`config.mk`:
```
export PLATFORM = ihp-sg13g2
export DESIGN_NAME = multicycle_control
export DESIGN_NICKNAME = d
export VERILOG_FILES = /design/src/rtl/multicycle_control.sv
export SDC_FILE = /design/constraint.sdc
export NUM_CORES = 1
export LEC_CHECK = 0
export BUFFER_PORTS_ARGS = -buffer_cell sg13g2_buf_4
export CORE_MARGIN = 20
export CORE_UTILIZATION = 30
export CTS_BUF_LIST = sg13g2_buf_4
export DETAILED_ROUTE_END_ITERATION = 7
export SETUP_SLACK_MARGIN = 0.1
export SLEW_MARGIN = 20
export SYNTH_ARGS = -nofsm -noshare
export SYNTH_HDL_FRONTEND = slang
export SYNTH_SLANG_ARGS = --single-unit
```
`constraint.sdc`:
```
create_clock -name clk -period 3.4 [get_ports clk]
set_input_delay 0.51 -clock clk [delete_from_list [all_inputs] [get_ports clk]]
set_output_delay 0.51 -clock clk [all_outputs]
set_load 0.02 [all_outputs]
```
`src/rtl/multicycle_control.sv`:
```
// ---------------------------------------------------------------------------
// multicycle_control
//   Moore-style control FSM for a multicycle MIPS-like datapath. Sequences
//   fetch / decode / execute / memory / write-back and supervises memory
//   waits with a timeout counter.
//
// Ports
//   clk, rst_n        clock (rising edge) and asynchronous active-low reset
//   Opcode[5:0]       instruction bits [31:26], used in DECODE only
//   Funct[5:0]        instruction bits [5:0], used in EXECUTE only
//   Zero              ALU zero flag (combinational, current cycle)
//   MemReady          memory handshake, 1 = access completes this cycle
//   AluOp[3:0]        ALU operation code
//   MemRead, MemWrite, IorD, IRWrite, PCWrite, RegWrite, RegDst,
//   MemtoReg, ALUSrcA datapath strobes / selects
//   ALUSrcB[1:0]      00 B, 01 const 4, 10 sext imm, 11 sext imm<<2
//   PCSrc[1:0]        00 ALU result, 01 ALUOut, 10 jump target
//   State[3:0]        current state encoding
//   Illegal, MemErr   single-cycle error pulses
// ---------------------------------------------------------------------------
module multicycle_control #(
  parameter int unsigned MEM_TIMEOUT = 15
) (
  input  logic       clk,
  input  logic       rst_n,
  input  logic [5:0] Opcode,
  input  logic [5:0] Funct,
  input  logic       Zero,
  input  logic       MemReady,
  output logic [3:0] AluOp,
  output logic       MemRead,
  output logic       MemWrite,
  output logic       IorD,
  output logic       IRWrite,
  output logic       PCWrite,
  output logic       RegWrite,
  output logic       RegDst,
  output logic       MemtoReg,
  output logic       ALUSrcA,
  output logic [1:0] ALUSrcB,
  output logic [1:0] PCSrc,
  output logic [3:0] State,
  output logic       Illegal,
  output logic       MemErr
);

  // State encodings
  localparam logic [3:0] S_FETCH    = 4'd0;
  localparam logic [3:0] S_DECODE   = 4'd1;
  localparam logic [3:0] S_MEMADR   = 4'd2;
  localparam logic [3:0] S_MEMREAD  = 4'd3;
  localparam logic [3:0] S_MEMWB    = 4'd4;
  localparam logic [3:0] S_MEMWRITE = 4'd5;
  localparam logic [3:0] S_EXECUTE  = 4'd6;
  localparam logic [3:0] S_ALUWB    = 4'd7;
  localparam logic [3:0] S_BRANCH   = 4'd8;
  localparam logic [3:0] S_ADDIEX   = 4'd9;
  localparam logic [3:0] S_ADDIWB   = 4'd10;
  localparam logic [3:0] S_JUMP     = 4'd11;

  // Opcodes
  localparam logic [5:0] OP_RTYPE = 6'b000000;
  localparam logic [5:0] OP_J     = 6'b000010;
  localparam logic [5:0] OP_BEQ   = 6'b000100;
  localparam logic [5:0] OP_BNE   = 6'b000101;
  localparam logic [5:0] OP_ADDI  = 6'b001000;
  localparam logic [5:0] OP_LW    = 6'b100011;
  localparam logic [5:0] OP_SW    = 6'b101011;

  // ALU operation codes
  localparam logic [3:0] ALU_AND = 4'b0000;
  localparam logic [3:0] ALU_OR  = 4'b0001;
  localparam logic [3:0] ALU_ADD = 4'b0010;
  localparam logic [3:0] ALU_SUB = 4'b0110;
  localparam logic [3:0] ALU_SLT = 4'b0111;
  localparam logic [3:0] ALU_NOR = 4'b1100;
  localparam logic [3:0] ALU_SLL = 4'b1101;
  localparam logic [3:0] ALU_SRL = 4'b1110;
  localparam logic [3:0] ALU_SRA = 4'b1000;

  localparam logic [7:0] TIMEOUT_VAL = 8'(MEM_TIMEOUT);

  // R-type funct decode table: each entry is one legal funct code and the
  // ALU operation it selects.
  localparam int NF = 11;
  localparam logic [5:0] FUNCT_TBL [NF] = '{
    6'b100000, 6'b100001, 6'b100010, 6'b100011, 6'b100100, 6'b100101,
    6'b100111, 6'b101010, 6'b000000, 6'b000010, 6'b000011
  };
  localparam logic [3:0] ALUOP_TBL [NF] = '{
    ALU_ADD, ALU_ADD, ALU_SUB, ALU_SUB, ALU_AND, ALU_OR,
    ALU_NOR, ALU_SLT, ALU_SLL, ALU_SRL, ALU_SRA
  };

  logic [3:0] state_reg, state_next;
  logic [7:0] cnt_reg, cnt_next;
  // Instruction flavour remembered from DECODE, since Opcode is not looked
  // at again later in the instruction.
  logic       is_sw_reg, is_sw_next;
  logic       is_bne_reg, is_bne_next;

  logic [NF-1:0] funct_hit;
  logic          funct_legal;
  logic [3:0]    funct_aluop;
  logic          in_wait;
  logic          timeout;

  genvar gi;
  generate
    for (gi = 0; gi < NF; gi++) begin : g_funct
      assign funct_hit[gi] = (Funct == FUNCT_TBL[gi]);
    end
  endgenerate

  always_comb begin
    funct_aluop = ALU_ADD;
    for (int i = 0; i < NF; i++) begin
      if (funct_hit[i]) funct_aluop = ALUOP_TBL[i];
    end
  end

  assign funct_legal = |funct_hit;

  assign in_wait = (state_reg == S_FETCH) || (state_reg == S_MEMREAD) ||
                   (state_reg == S_MEMWRITE);
  // MemReady in the timeout cycle wins: only a cycle without it aborts.
  assign timeout = in_wait && !MemReady && (cnt_reg == TIMEOUT_VAL);

  // Next-state logic
  always_comb begin
    state_next  = S_FETCH;
    is_sw_next  = is_sw_reg;
    is_bne_next = is_bne_reg;
    case (state_reg)
      S_FETCH:    state_next = MemReady ? S_DECODE : S_FETCH;
      S_DECODE: begin
        is_sw_next  = (Opcode == OP_SW);
        is_bne_next = (Opcode == OP_BNE);
        case (Opcode)
          OP_LW, OP_SW:   state_next = S_MEMADR;
          OP_RTYPE:       state_next = S_EXECUTE;
          OP_BEQ, OP_BNE: state_next = S_BRANCH;
          OP_ADDI:        state_next = S_ADDIEX;
          OP_J:           state_next = S_JUMP;
          default:        state_next = S_FETCH;
        endcase
      end
      S_MEMADR:   state_next = is_sw_reg ? S_MEMWRITE : S_MEMREAD;
      S_MEMREAD:  state_next = MemReady ? S_MEMWB :
                               (timeout ? S_FETCH : S_MEMREAD);
      S_MEMWB:    state_next = S_FETCH;
      S_MEMWRITE: state_next = (MemReady || timeout) ? S_FETCH : S_MEMWRITE;
      S_EXECUTE:  state_next = funct_legal ? S_ALUWB : S_FETCH;
      S_ALUWB:    state_next = S_FETCH;
      S_BRANCH:   state_next = S_FETCH;
      S_ADDIEX:   state_next = S_ADDIWB;
      S_ADDIWB:   state_next = S_FETCH;
      S_JUMP:     state_next = S_FETCH;
      default:    state_next = S_FETCH;
    endcase
  end

  // The counter keeps running only while the FSM stays in the same wait
  // state; any transition (including FETCH->FETCH after a timeout) clears it.
  always_comb begin
    if (in_wait && (state_next == state_reg) && !timeout)
      cnt_next = cnt_reg + 8'd1;
    else
      cnt_next = 8'd0;
  end

  always_ff @(posedge clk or negedge rst_n) begin
    if (!rst_n) begin
      state_reg  <= S_FETCH;
      cnt_reg    <= 8'd0;
      is_sw_reg  <= 1'b0;
      is_bne_reg <= 1'b0;
    end else begin
      state_reg  <= state_next;
      cnt_reg    <= cnt_next;
      is_sw_reg  <= is_sw_next;
      is_bne_reg <= is_bne_next;
    end
  end

  // Output decode
  always_comb begin
    AluOp    = ALU_ADD;
    MemRead  = 1'b0;
    MemWrite = 1'b0;
    IorD     = 1'b0;
    IRWrite  = 1'b0;
    PCWrite  = 1'b0;
    RegWrite = 1'b0;
    RegDst   = 1'b0;
    MemtoReg = 1'b0;
    ALUSrcA  = 1'b0;
    ALUSrcB  = 2'b00;
    PCSrc    = 2'b00;
    Illegal  = 1'b0;
    MemErr   = timeout;
    case (state_reg)
      S_FETCH: begin
        MemRead = 1'b1;
        ALUSrcB = 2'b01;
        IRWrite = MemReady;
        PCWrite = MemReady;
      end
      S_DECODE: begin
        ALUSrcB = 2'b11;
        case (Opcode)
          OP_LW, OP_SW, OP_RTYPE, OP_BEQ, OP_BNE, OP_ADDI, OP_J: Illegal = 1'b0;
          default: Illegal = 1'b1;
        endcase
      end
      S_MEMADR: begin
        ALUSrcA = 1'b1;
        ALUSrcB = 2'b10;
      end
      S_MEMREAD: begin
        MemRead = 1'b1;
        IorD    = 1'b1;
      end
      S_MEMWB: begin
        RegWrite = 1'b1;
        MemtoReg = 1'b1;
      end
      S_MEMWRITE: begin
        // The write strobe is withheld in the aborting cycle.
        MemWrite = !timeout;
        IorD     = 1'b1;
      end
      S_EXECUTE: begin
        ALUSrcA = 1'b1;
        AluOp   = funct_aluop;
        Illegal = !funct_legal;
      end
      S_ALUWB: begin
        RegWrite = 1'b1;
        RegDst   = 1'b1;
      end
      S_BRANCH: begin
        ALUSrcA = 1'b1;
        AluOp   = ALU_SUB;
        PCSrc   = 2'b01;
        PCWrite = is_bne_reg ? !Zero : Zero;
      end
      S_ADDIEX: begin
        ALUSrcA = 1'b1;
        ALUSrcB = 2'b10;
      end
      S_ADDIWB: begin
        RegWrite = 1'b1;
      end
      S_JUMP: begin
        PCSrc   = 2'b10;
        PCWrite = 1'b1;
      end
      default: ;
    endcase

    // Reset overrides the decode directly, so strobes drop without waiting
    // for a clock edge even though FETCH normally drives MemRead.
    if (!rst_n) begin
      AluOp    = ALU_ADD;
      MemRead  = 1'b0;
      MemWrite = 1'b0;
      IorD     = 1'b0;
      IRWrite  = 1'b0;
      PCWrite  = 1'b0;
      RegWrite = 1'b0;
      RegDst   = 1'b0;
      MemtoReg = 1'b0;
      ALUSrcA  = 1'b0;
      ALUSrcB  = 2'b01;
      PCSrc    = 2'b00;
      Illegal  = 1'b0;
      MemErr   = 1'b0;
    end
  end

  assign State = state_reg;

endmodule

```
# Yosys cells after proc, flatten, opt, wreduce, memory -nomap -nowiden

Cells that the tools add are included.

Bits in registers: 14
Output and inout port bits: 23
Input bits: 16

Add/subtract/negate cells: 1
Reductions and logical operators: 23
Muxes and demuxes: 47
Equal/unequal tests: 29

Operator list:

| cell                                                            | number |
|---|---|
| 6-bit == test, second input constant                            | 10 |
| 4-bit 2-to-1 mux                                                | 8 |
| 4-bit case mux with 7 select lines                              | 1 |
| 1-bit 2-to-1 mux                                                | 22 |
| 4-bit case mux with 5 select lines                              | 1 |
| 6-bit by 2-bit == test with 1-bit output, second input constant | 3 |
| 3-bit 2-to-1 mux                                                | 6 |
| 4-bit by 3-bit == test with 1-bit output, second input constant | 4 |
| 4-bit == test, second input constant                            | 4 |
| 6-bit by 3-bit == test with 1-bit output, second input constant | 2 |
| 6-bit logical NOT                                               | 2 |
| 11-bit OR reduction                                             | 1 |
| 2-bit OR reduction                                              | 5 |
| 8-bit by 1-bit adder with 8-bit output, second input constant   | 1 |
| 4-bit by 2-bit == test with 1-bit output, second input constant | 2 |
| 8-bit by 4-bit == test with 1-bit output, second input constant | 1 |
| 8-bit 2-to-1 mux                                                | 1 |
| 4-bit case mux with 2 select lines                              | 1 |
| 7-bit OR reduction                                              | 1 |
| 6-bit by 4-bit == test with 1-bit output, second input constant | 1 |
| 2-bit 2-to-1 mux                                                | 3 |
| 2-bit case mux with 3 select lines                              | 1 |
| 4-bit by 1-bit == test with 1-bit output, second input constant | 1 |
| 4-bit == test                                                   | 1 |
| other kinds (9)                                                 | 17 |

# Longest topological paths before layout

Gate-level depths: netlist of run 1.

Word-level depth: 12
Depth in mapped cells: 7
Depth with buffers taken out: 6

# Least setup slack after synthesis of run 1

OpenSTA, ideal clock, no wires.

Path kind: input -> output
From: in Funct[0]
To: out Illegal
Setup slack: 1,733 ps
Data arrival time: 1,157 ps
Cell stages on the path: 6
Buffers on the path: 1
Cell sequence: buf_2 > nand2b_1 > a22oi_1 > a21oi_1 > or3_1 > o21ai_1

Cells in the longest elaborated chain, start to end: 5
Elaborated cells between the ends (all ways): 15
Classes of those cells: eq/ne (10); mux (2); reduce/logical (3)

RTL lines:

| what                                        | line | text |
|---|---|---|
| from (decl)                                 | 27   | `input logic [5:0] Funct,` |
| 6-bit == test, or another cell as far along | 111  | `assign funct_hit[gi] = (Funct == FUNCT_TBL[gi]);` |
| 11-bit OR reduction *                       | 122  | `assign funct_legal = \|funct_hit;` |
| 1-bit logical NOT *                         | 236  | `Illegal = !funct_legal;` |
| 1-bit case mux with 2 select lines *        | 202  | `case (state_reg)` |
| 1-bit 2-to-1 mux *                          | 264  | `if (!rst_n) begin` |
| to (decl)                                   | 43   | `output logic Illegal,` |

Every way passes the cells marked *; elsewhere a longest branch is shown, timed or not.

# Worst setup path after layout of run 1

Ends and elaborated chain as after synthesis.

==> results by group, run 1 <==
Run status
  • Status: complete, no violations

Pwr
  • Clock power share: 9.5%
  • Leakage: 284 nW
  • Combinational power share: 46.8%
  • Switch share: 34.1%
  • Pwr dens: between 200 and 250 nW/um2
  • Peak VDD IR: 0.00186 V
  • Pwr Total: about 0.67 mW
  • Share of power burned in registers: 43.7%
  • Switching power: about 0.23 mW
  • Int Pwr: approximately 0.44 mW

STA
  • Fin crit share: between 50% and 60%
  • Unrepaired setup endpoints after global routing: false
  • Sum of negative setup slack: 0 ns
  • Finish-stage setup viols: 0
  • Max-fanout violation count: 0
  • Worst slew pin tran: 0.323 ns
  • Tmin final: between 1.5 and 2 ns
  • Final Slew Violations: 0
  • Slew HR: 87.1%
  • Maximum clock frequency: 518 MHz
  • Skew final: 0.00235 ns
  • Final hold violation count: 0

Final layout
  • Fillers: slightly below 500
  • Area Growth Syn to Fin: 25.2%
  • Final net count: 239
  • N_diodes: 0
  • Share of cells above drive strength 1: around 22%
  • Max reg flops: 8

GRT
  • First-pass GRT wire length: roughly 8300 um
  • GRT overflow: 0
  • Metal2 Use GR: 10.6%
  • Vias in the first global route: 1382
  • Most Crowded Layer GR: Metal2
  • Largest net degree at the start of global routing: 9
  • Initial antenna violation count: 0
  • GR Util Metal4: 0%
  • Metal3 usage: 7.32%
  • Total Routing Usage GR: 4.38%

Floorplan
  • Row cnt: 22
  • Top Ports: 39
  • Die width: 128 um
  • Die Y: 128 um
  • Initial Utilization: 32.1%
  • Tap Count: 0
  • DIE AREA: 16500 um2
  • Floorplan core area: 7300 um2

Logic synthesis
  • Mapped Cells: 177
  • FF+latch count, synth: 14
  • Synth warn: 1
  • Syn Nets: 193
  • Syn avg cell area: 13.2 um2
  • Primary FF master, synth: dfrbpq_1
  • Post-synthesis cell area: 2340 um2
  • Sequential share of the synthesized area: 29.3%
  • Yosys cell types: 34

Clock tree
  • Clock latency on the worst-skew pair: 0.17 ns
  • Post-CTS setup repair buffer count: 0
  • H-tree levels: 1
  • Max Buffers Root-to-Sink: 2
  • Root Buffer: buf_4
  • CTS tree: done
  • Post-CTS sizing: 0
  • Clk slew on worst S/H paths: roughly 0.040 ns
  • CTS buffer count: 3
  • Cts hold-fix bufs: 0
  • Sink Count: 14

Placed design
  • IO buf count: 38
  • Hpwl dp: approximately 4400 um
  • GPL Wtd Cong: slightly above 0.5

Detailed routing
  • DRT iter0 DRCs: between 50 and 60
  • Post-Route WL: 5190 um
  • Drt wl/cell: 23.5 um
  • DRC viols: 0
  • Drt first pass iters: 4
  • Post-DRT Antenna Nets: 0
  • Vias: 1311
  • Via density per instance: 5.93

Critical path
  • CP Data Arrival Time: between 1 and 1.5 ns
  • CP Capture Type: output pin
  • Nature of the critical path startpoint: primary input
  • CP max FO: 8
  • Slowest-stage cell, CP: or3_1
  • CP max stage delay: 0.16 ns
  • Critical-path cell list: buf_4, buf_1, nand2b_1, a22oi_1, a21oi_1, or3_1, o21ai_1, buf_4
  • Cell mode on critical path: buf_4
  • Worst Path Required: 2.89 ns
  • Crit path kind: in2out

Flow run
  • MaxCap Viol Count: 0

Min path
  • Worst Hold Class: reg2reg
-- layer usage --
metal / routed length [um] / part of all wire (%)
Metal5: 0 / 0
Metal4: 38 / 0.73
Metal3: 2400 / 46
Metal2: 2750 / 53
-- power by group through the flow --
stage               sequential, mW  combinational, mW  clock, mW
finish                       0.292              0.313     0.0636
global route                 0.296              0.343     0.0702
CTS                          0.293              0.315     0.0652
detailed placement           0.296              0.313          0
global placement             0.296              0.314          0
floorplan                    0.295              0.212          0
-- path summary, 6_finish.rpt --
path / start / to / slack [ns] / cells past startpoint
hold / removal: is_bne_reg$_DFFE_PN0P_ / is_bne_reg$_DFFE_PN0P_ / 0.31 / 2
min in group asynchronous: rst_n / State[1]$_DFF_PN0_ / 0.94 / 3
hold reg to reg: is_bne_reg$_DFFE_PN0P_ / is_bne_reg$_DFFE_PN0P_ / 0.31 / 2
max in group asynchronous: rst_n / cnt_reg[7]$_DFF_PN0_ / 2.19 / 4
setup / recovery: Funct[0] / Illegal / 1.47 / 8
setup reg to reg: cnt_reg[0]$_DFF_PN0_ / cnt_reg[6]$_DFF_PN0_ / 1.75 / 6
-- cell type report --
cell class | count | area (um2) | area share [%]
multi-input cells | 148 | 1530 | 52.3
flip-flops and latches | 14 | 686 | 23.4
repair buffers | 46 | 610 | 20.8
inverters | 10 | 59.9 | 2.04
clock buffers | 3 | 43.5 | 1.48
-- logic make-up (layout without fill, tap and decap cells) --
group                  after synthesis  in the layout  share of synthesized area, %
AO/OA/AOI/OAI                       28             28                          12.1
flip-flops                          14             14                          29.3
buffers and inverters               15             59                          5.26
multiplexers                         5              5                          3.95
AND/OR/NAND/NOR                    103            103                          42.0
XOR/XNOR                            12             12                          7.43
-- critical path, delay by kind of cell --
kind	cells	cell delay (ns)
compound gates	3	0.29
buf+inv	3	0.32
simple gates	2	0.30
-- through the flow --
stage / area, um2 / instances / setup WS [ns] / util [%] / hold slack (ns)
after floorplan: 2340 / 177 / 1.73 / - / 0.270
after global placement: 2890 / 218 / 1.49 / 39.6 / 0.297
after detailed placement: 2890 / 218 / 1.47 / 39.6 / 0.296
after CTS: 2930 / 221 / 1.46 / 40.2 / 0.310
after global routing: 2930 / 221 / 1.31 / 40.2 / 0.330
final: 2930 / 221 / 1.47 / 40.2 / 0.306
-- placed cells by master (no fill, tap or decap), drive strengths merged --
cell	count
or4	2
nand3b	1
mux2	5
nor4	12
buf	49
or2	7
inv	10
and2	4
xor2	8
xnor2	4
and3	1
and4	4
a21oi	11
nand3	7
nor2b	9
dfrbpq	14
a21o	4
or3	3
nand2	15
a22oi	3
nor2	20
o21ai	10
nand4	7
nand2b	5
nor3	6
-- synth_stat cells (2+ instances only) --
| master | instances | area [um2] |
|---|---|---|
| a21o_1 | 4 | 50.8 |
| a21oi_1 | 9 | 81.6 |
| a21oi_2 | 2 | 29.0 |
| a22oi_1 | 3 | 32.5 |
| and2_1 | 4 | 36.3 |
| and4_1 | 4 | 58.1 |
| buf_2 | 2 | 18.1 |
| dfrbpq_1 | 14 | 686 |
| inv_1 | 9 | 49.0 |
| mux2_1 | 4 | 72.6 |
| nand2_1 | 15 | 109 |
| nand2b_1 | 5 | 45.4 |
| nand3_1 | 7 | 63.5 |
| nand4_1 | 7 | 76.2 |
| nor2_1 | 20 | 145 |
| nor2b_1 | 8 | 72.6 |
| nor3_1 | 6 | 54.4 |
| nor4_1 | 10 | 109 |
| nor4_2 | 2 | 43.5 |
| o21ai_1 | 10 | 90.7 |
| or2_1 | 7 | 63.5 |
| or3_1 | 2 | 25.4 |
| or4_1 | 2 | 29.0 |
| xnor2_1 | 4 | 58.1 |
| xor2_1 | 8 | 116 |
(Power assumes the default switching activity.)
==> run 2: changes to the inputs <==
--- a/config.mk
+++ b/config.mk
@@ -5,6 +5,7 @@
 export SDC_FILE = /design/constraint.sdc
 export NUM_CORES = 1
 export LEC_CHECK = 0
+export ABC_AREA = 1
 export BUFFER_PORTS_ARGS = -buffer_cell sg13g2_buf_4
 export CORE_MARGIN = 20
 export CORE_UTILIZATION = 30
==> constraint.sdc (replaced) <==
create_clock -name clk -period 1.75 [get_ports clk]
set_input_delay 0.2625 -clock clk [delete_from_list [all_inputs] [get_ports clk]]
set_output_delay 0.2625 -clock clk [all_outputs]
set_load 0.02 [all_outputs]
==> run 2 against run 1 <==
  * Global-route usage fell by 0.13 points
  * Non-clock buffer count fell by 6
  * Sequential share of layout area rose by 0.38 points
  * Highest routed layer unchanged
  * Setup slack got worse by 1.1 ns
  * Register-to-register slack got worse by 1.4 ns
  * Area after synthesis fell by 2.9%
  * Sequential cell count did not move
  * Wire length fell by 7.2%
  * Core utilization fell by 0.21 points
==> results by group, run 2 <==
Detailed routing
  • DRT iter0 DRCs: 34 (-40%)
  • Drt wl/cell: 19.5 um (-17%)
  • WL Metal3: 2320 um (-3.7%)
  • Post-DRT Antenna Nets: 0 (unchanged)
  • Post-Route WL: 4820 um (-7.2%)
  • Vias: 1317 (+0.46%)
  • WL Metal2: 2500 um (-9.1%)
  • Length of routed Metal4 wiring: 5 um (-87%)
  • DRC viols: 0 (unchanged)
  • Via density per instance: 5.33 (-10%)
  • Drt first pass iters: 4 (unchanged)

Clock tree
  • Clock latency on the worst-skew pair: 0.17 ns (about the same)
  • Post-CTS setup repair buffer count: 0 (unchanged)
  • Post-CTS sizing: 0 (unchanged)
  • Max Buffers Root-to-Sink: 2 (unchanged)
  • Cts hold-fix bufs: 0 (unchanged)
  • H-tree levels: 1 (unchanged)
  • Clk slew on worst S/H paths: 0.05 ns (about the same)
  • CTS buffer count: 3 (unchanged)
  • Root Buffer: buf_4
  • Sink Count: 14 (unchanged)
  • CTS tree: done

STA
  • Finish-stage setup viols: 0 (unchanged)
  • Max-fanout violation count: 0 (unchanged)
  • Fin crit share: between 70% and 80%
  • Worst slew pin tran: 0.253 ns (-0.0695 ns)
  • Unrepaired setup endpoints after global routing: false
  • Tmin final: 1.40 ns
  • Skew final: 0.000787 ns (-0.00157 ns)
  • Slew HR: 89.9% (+2.8 points)
  • Final hold violation count: 0 (unchanged)
  • Maximum clock frequency: 716 MHz
  • Sum of negative setup slack: 0 ns (unchanged)
  • Final Slew Violations: 0 (unchanged)

Floorplan
  • Initial Utilization: 31.5% (-0.57 points)
  • Floorplan core area: 7220 um2 (-1.1%)
  • Tap Count: 0 (unchanged)
  • Top Ports: 39 (unchanged)
  • Die width: 127 um (-0.99%)
  • Die Y: 127 um (-0.99%)
  • Row cnt: 22 (unchanged)
  • DIE AREA: 16200 um2 (-2.0%)

Pwr
  • Leakage: 280 nW (-1.3%)
  • Pwr Total: 1.24 mW (+86%)
  • Peak VDD IR: 0.00465 V (+150%)
  • Pwr dens: 431 nW/um2 (+89%)

Logic synthesis
  • Sequential share of the synthesized area: 30.1% (+0.86 points)
  • Top post-synthesis cells by area: dfrbpq_1, nand2_1, nor2_1
  • Largest area contributor in the netlist: dfrbpq_1
  • List of most frequent post-synthesis cells: nand2_1, nor2_1, inv_1
  • Primary FF master, synth: dfrbpq_1
  • Yosys cell types: 21 (-38%)
  • Mapped Cells: 204 (+15%)
  • Post-synthesis cell area: 2280 um2 (-2.9%)
  • Syn Nets: 220 (+14%)
  • Syn avg cell area: 11.2 um2 (-16%)
  • Most common cell in the synthesized netlist: nand2_1
  • FF+latch count, synth: 14 (unchanged)
  • Synth warn: 1 (unchanged)
  • Top-area cell type share of the netlist area: 30.1% (+0.86 points)

Placed design
  • IO buf count: 38 (unchanged)
  • Hpwl dp: 4180 um (-4.2%)
  • GPL Wtd Cong: 0.474 (-7.8%)
  • Dpl cell area: 2840 um2 (-1.6%)

Critical path
  • FF-to-FF End: cnt_reg[7]$_DFF_PN0_
  • Worst Reg-to-Reg Cells: 12 (+6)
  • Crit Reg-Reg Startpoint: State[2]$_DFF_PN0_
  • Crit path kind: reg2out
  • Worst Setup SP: State[2]$_DFF_PN0_
  • Slowest-stage cell, CP: dfrbpq_1
  • CP max FO: 5 (-3)
  • Critical-path cell list: inv_1, nor2_1, nand2_1, nor2_1, inv_1, a21oi_1, buf_4
  • CP Capture Type: output pin
  • Critical path buffers and inverters: 3 (unchanged)
  • Worst Path Required: 1.49 ns (-1.40 ns)
  • R2R setup slack: 0.36 ns (-1.39 ns)
  • CP max stage delay: 0.24 ns (+0.08 ns)
  • Nature of the critical path startpoint: flip-flop
  • Top Family by Delay on Critical Path: simple AND/OR/NAND/NOR gates
  • CP Data Arrival Time: 1.13 ns (-0.29 ns)

Final layout
  • N_diodes: 0 (unchanged)
  • Area Growth Syn to Fin: 26.8%
  • Max reg flops: 8 (unchanged)
  • Share of cells above drive strength 1: 22.7% (+0.50 points)
  • Most frequent cells in the layout: nand2_1, buf_4, nor2_1
  • Final net count: 265 (+11%)
  • Fillers: 498 (+0.81%)
  • Design area: 2890 um2 (-1.6%)

Min path
  • Worst Hold Class: reg2reg
  • Hold path endpoint: is_bne_reg$_DFFE_PN0P_
  • Hold Path Origin: is_bne_reg$_DFFE_PN0P_
  • Hold path cells: 1 (-1)

Flow run
  • MaxCap Viol Count: 0 (unchanged)

GRT
  • Initial antenna violation count: 0 (unchanged)
  • First-pass GRT wire length: 7980 um (-3.5%)
  • Largest net degree at the start of global routing: 9 (unchanged)
  • GRT overflow: 0 (unchanged)
  • Total Routing Usage GR: 4.25% (-0.13 points)
  • Vias in the first global route: 1374 (-0.58%)

Run status
  • Status: complete, no violations
==> run 2: changes by cell type after synthesis, moves of 8 or more <==
cell / previous run / this run
nand2_2: 0 / 8
nor2_1: 20 / 32
nand2_1: 15 / 41
nor2b_1: 8 / 18
inv_1: 9 / 25
nor4_1: 10 / 1
==> run 2: per-layer routing <==
layer,vias to the layer above,share of wire [%],track usage (%)
Metal1,748,-,-
Metal2,567,52,10.6
Metal3,2,48,6.84
Metal4,0,0.10,0
Metal5,-,0,0
==> run 2: area by class of cell <==
| cell class | count | area, um2 | share of cell area (%) |
|---|---|---|---|
| sequential | 14 | 686 | 23.8 |
| inverter | 27 | 151 | 5.22 |
| multi-input combinational | 163 | 1440 | 49.9 |
| clock buffer | 3 | 43.5 | 1.51 |
| timing repair buffer | 40 | 566 | 19.6 |
==> run 2: through the flow <==
step	hold WS (ns)	cells	setup slack [ns]	utilization (%)
final	0.325	247	0.353	40.0
after global routing	0.344	247	0.182	40.0
after detailed placement	0.319	244	0.311	39.4
after CTS	0.332	247	0.351	40.0
after floorplan	0.299	204	0.561	-
after global placement	0.313	244	0.319	39.4
==> run 2: worst max path at each step <==
| stage | to | slack [ns] | cells past startpoint |
|---|---|---|---|
| floorplan | cnt_reg[0]$_DFF_PN0_ | 0.56 | 11 |
| global placement | cnt_reg[7]$_DFF_PN0_ | 0.32 | 13 |
| detailed placement | cnt_reg[7]$_DFF_PN0_ | 0.31 | 13 |
| CTS | AluOp[0] | 0.35 | 7 |
| global route | cnt_reg[1]$_DFF_PN0_ | 0.18 | 12 |
| finish | AluOp[0] | 0.35 | 7 |
==> run 2: worst reg2reg max path, delay by kind of cell (launching register included) <==
family,cells,stage delay (ns)
buffers and inverters,1,0.06
DFF,1,0.24
and+or+nand+nor,11,0.95
==> run 2: kinds of logic (layout without fill, tap and decap cells) <==
logic type / Yosys count / in the layout / share of synthesized area [%]
buf+inv: 27 / 70 / 6.61
compound gates: 23 / 23 / 10.1
simple gates: 134 / 134 / 49.3
xor+xnor: 6 / 6 / 3.82
flops: 14 / 14 / 30.1
==> run 2: power by group <==
group,internal (mW),total (mW),switching [mW]
Sequential,0.513,0.555,0.0417
Combinational,0.242,0.564,0.322
Clock,0.0632,0.125,0.0613
==> run 3: changes to the inputs <==
==> constraint.sdc (replaced) <==
create_clock -name clk -period 1.3 [get_ports clk]
set_input_delay 0.195 -clock clk [delete_from_list [all_inputs] [get_ports clk]]
set_output_delay 0.195 -clock clk [all_outputs]
set_load 0.02 [all_outputs]
==> run 3 against run 2 <==
  * The flow now finishes with violations (negative setup slack)
  * Combinational power increased by 90%
  * Clock power increased by 38%
  * Clock skew increased by 0.0034 ns
  * Sequential share of layout area decreased by 4.3 points
  * Final cell count increased by 25%
  * Total power increased by 60%
  * Largest power group unchanged
==> results by group, run 3 (synthesis gave the netlist of run 2 again) <==
Floorplan
  • Floorplan core area: 7220 um2 (unchanged)
  • Initial Utilization: 31.5% (unchanged)
  • DIE AREA: 16200 um2 (unchanged)
  • Tap Count: 0 (unchanged)
  • Die width: 127 um (unchanged)
  • Die Y: 127 um (unchanged)
  • Top Ports: 39 (unchanged)
  • Row cnt: 22 (unchanged)

Detailed routing
  • Vias: 1579 (+20%)
  • Post-DRT Antenna Nets: 0 (unchanged)
  • DRT iter0 DRCs: 66 (+94%)
  • Drt wl/cell: 18.9 um (-3.3%)
  • Post-Route WL: 5810 um (+21%)
  • DRC viols: 0 (unchanged)
  • Drt first pass iters: 4 (unchanged)
  • Via density per instance: 5.13 (-3.9%)

Critical path
  • Nature of the critical path startpoint: flip-flop
  • Top Family by Delay on Critical Path: simple AND/OR/NAND/NOR gates
  • CP max stage delay: 0.23 ns (about the same)
  • Slowest-stage cell, CP: dfrbpq_2
  • CP max FO: 5 (unchanged)
  • Crit path kind: reg2out
  • CP Capture Type: output pin
  • Worst Path Required: 1.11 ns (-0.38 ns)
  • Critical-path cell list: inv_4, nor2_2, nand2_2, nand3_1, nand2_2, buf_1, buf_1, nor2_2, buf_8
  • Critical path buffers and inverters: 4 (+1)
  • CP Data Arrival Time: 1.12 ns (about the same)

GRT
  • Largest net degree at the start of global routing: 9 (unchanged)
  • Initial antenna violation count: 0 (unchanged)
  • GRT overflow: 0 (unchanged)
  • Vias in the first global route: 1583 (+15%)
  • First-pass GRT wire length: 9120 um (+14%)
  • Total Routing Usage GR: 4.80% (+0.55 points)

Final layout
  • Share of cells above drive strength 1: 31.8% (+9.1 points)
  • Area Growth Syn to Fin: 56.6%
  • Layout Cells excl Fill: 308 (+25%)
  • Final net count: 326 (+23%)
  • N_diodes: 0 (unchanged)
  • Most frequent cells in the layout: buf_1, nand2_1, buf_4
  • Design area: 3570 um2 (+24%)
  • Max reg flops: 8 (unchanged)
  • Final core utilization: 49.3% (+9.4 points)
  • Commonest non-fill, non-tap cell in the layout: buf_1

Pwr
  • Int Pwr: 1.29 mW (+58%)
  • Switch share: 35.1% (+0.94 points)
  • Combinational power share: 53.5% (+8.2 points)
  • Peak VDD IR: 0.00598 V (+29%)
  • Clock power share: 8.7% (-1.3 points)
  • Share of power burned in registers: 37.8% (-6.8 points)
  • Switching power: 0.699 mW (+65%)
  • Pwr Total: 1.99 mW (+60%)
  • Leakage: 248 nW (-12%)
  • Pwr dens: 558 nW/um2 (+30%)

Clock tree
  • Clock latency on the worst-skew pair: 0.17 ns (about the same)
  • CTS buffer count: 3 (unchanged)
  • Root Buffer: buf_4
  • Clk slew on worst S/H paths: 0.05 ns (about the same)
  • Cts hold-fix bufs: 0 (unchanged)
  • Max Buffers Root-to-Sink: 2 (unchanged)
  • Sink Count: 14 (unchanged)
  • H-tree levels: 1 (unchanged)
  • CTS tree: done

STA
  • Worst slew pin tran: 0.234 ns (-0.0189 ns)
  • Tmin final: approximately 1.3 ns
  • Final hold violation count: 0 (unchanged)
  • Maximum clock frequency: 758 MHz
  • Skew final: 0.00422 ns (+0.00343 ns)
  • Max-fanout violation count: 0 (unchanged)
  • Sum of negative setup slack: -0.0190 ns (-0.0190 ns)
  • Slew HR: 90.7% (+0.75 points)
  • Min Hold Slack: 0.219 ns (-0.105 ns)
  • Fin crit share: 101%
  • Final WS setup: -0.0190 ns (-0.372 ns)
  • Finish-stage setup viols: 1 (+1)
  • Unrepaired setup endpoints after global routing: true
  • Final Slew Violations: 0 (unchanged)

Run status
  • Failing checks: negative setup slack
  • Status: complete, but fails checks

Placed design
  • DP Cell Count: 275 (+13%)
  • Hpwl dp: 4530 um (+8.3%)
  • Pre-CTS setup slack: -0.0804 ns (-0.392 ns)
  • IO buf count: 38 (unchanged)
  • GPL Wtd Cong: 0.474 (about the same)
  • Dpl cell area: 3070 um2 (+7.9%)

Min path
  • Worst Hold Class: in2async

Flow run
  • MaxCap Viol Count: 0 (unchanged)
## run 3: cell types whose count changed in the layout (fill, tap and decap cells not counted), sizes merged
cell	change
buf	+61
## run 3: routing by layer
| layer | wire, um | vias to the layer above | share of wire [%] | track usage (%) |
|---|---|---|---|---|
| Metal1 | - | 872 | - | - |
| Metal2 | 3220 | 683 | 55 | 12.3 |
| Metal3 | 2480 | 24 | 43 | 7.53 |
| Metal4 | 109 | 0 | 1.9 | 0 |
| Metal5 | 0 | - | 0 | 0 |
## run 3: layout make-up
class | instances | area [um2]
timing repair buffer | 101 | 1100
multi-input combinational | 163 | 1560
clock buffer | 3 | 43.5
sequential | 14 | 695
fill | 463 | 3660
inverter | 27 | 160
## run 3: worst paths after layout
check	from	slack (ns)	cells past startpoint	endpoint
max	State[0]$_DFF_PN0_	-0.02	9	MemErr
min	rst_n	0.22	1	State[1]$_DFF_PN0_
max reg2reg	State[0]$_DFF_PN0_	0	12	cnt_reg[3]$_DFF_PN0_
min reg2reg	is_bne_reg$_DFFE_PN0P_	0.33	1	is_bne_reg$_DFFE_PN0P_
max in group asynchronous	rst_n	0.59	3	is_sw_reg$_DFFE_PN0P_
min in group clk	Opcode[0]	0.29	4	is_bne_reg$_DFFE_PN0P_
## run 3: timing repair
action,in CTS,in global routing
endpoints found under the hold margin,0,0
pin swaps,13,9
gates cloned,0,0
setup buffers,19,11
gates resized for setup,30,20
setup endpoints to repair,22,26
## run 3: power by group through the flow
stage	combinational [mW]	clock [mW]	sequential (mW)
6_report	1.07	0.173	0.753
5_1_grt	1.16	0.190	0.761
4_1_cts	0.977	0.177	0.749
3_5_place_dp	0.840	0	0.749
3_3_place_gp	0.829	0	0.749
2_1_floorplan	0.470	0	0.764
## run 3: worst register-to-register path, delay by kind of cell, from the launching register on
kind	cells	stage delay, ns
and+or+nand+nor	11	0.89
DFF	1	0.23
buffers and inverters	1	0.04
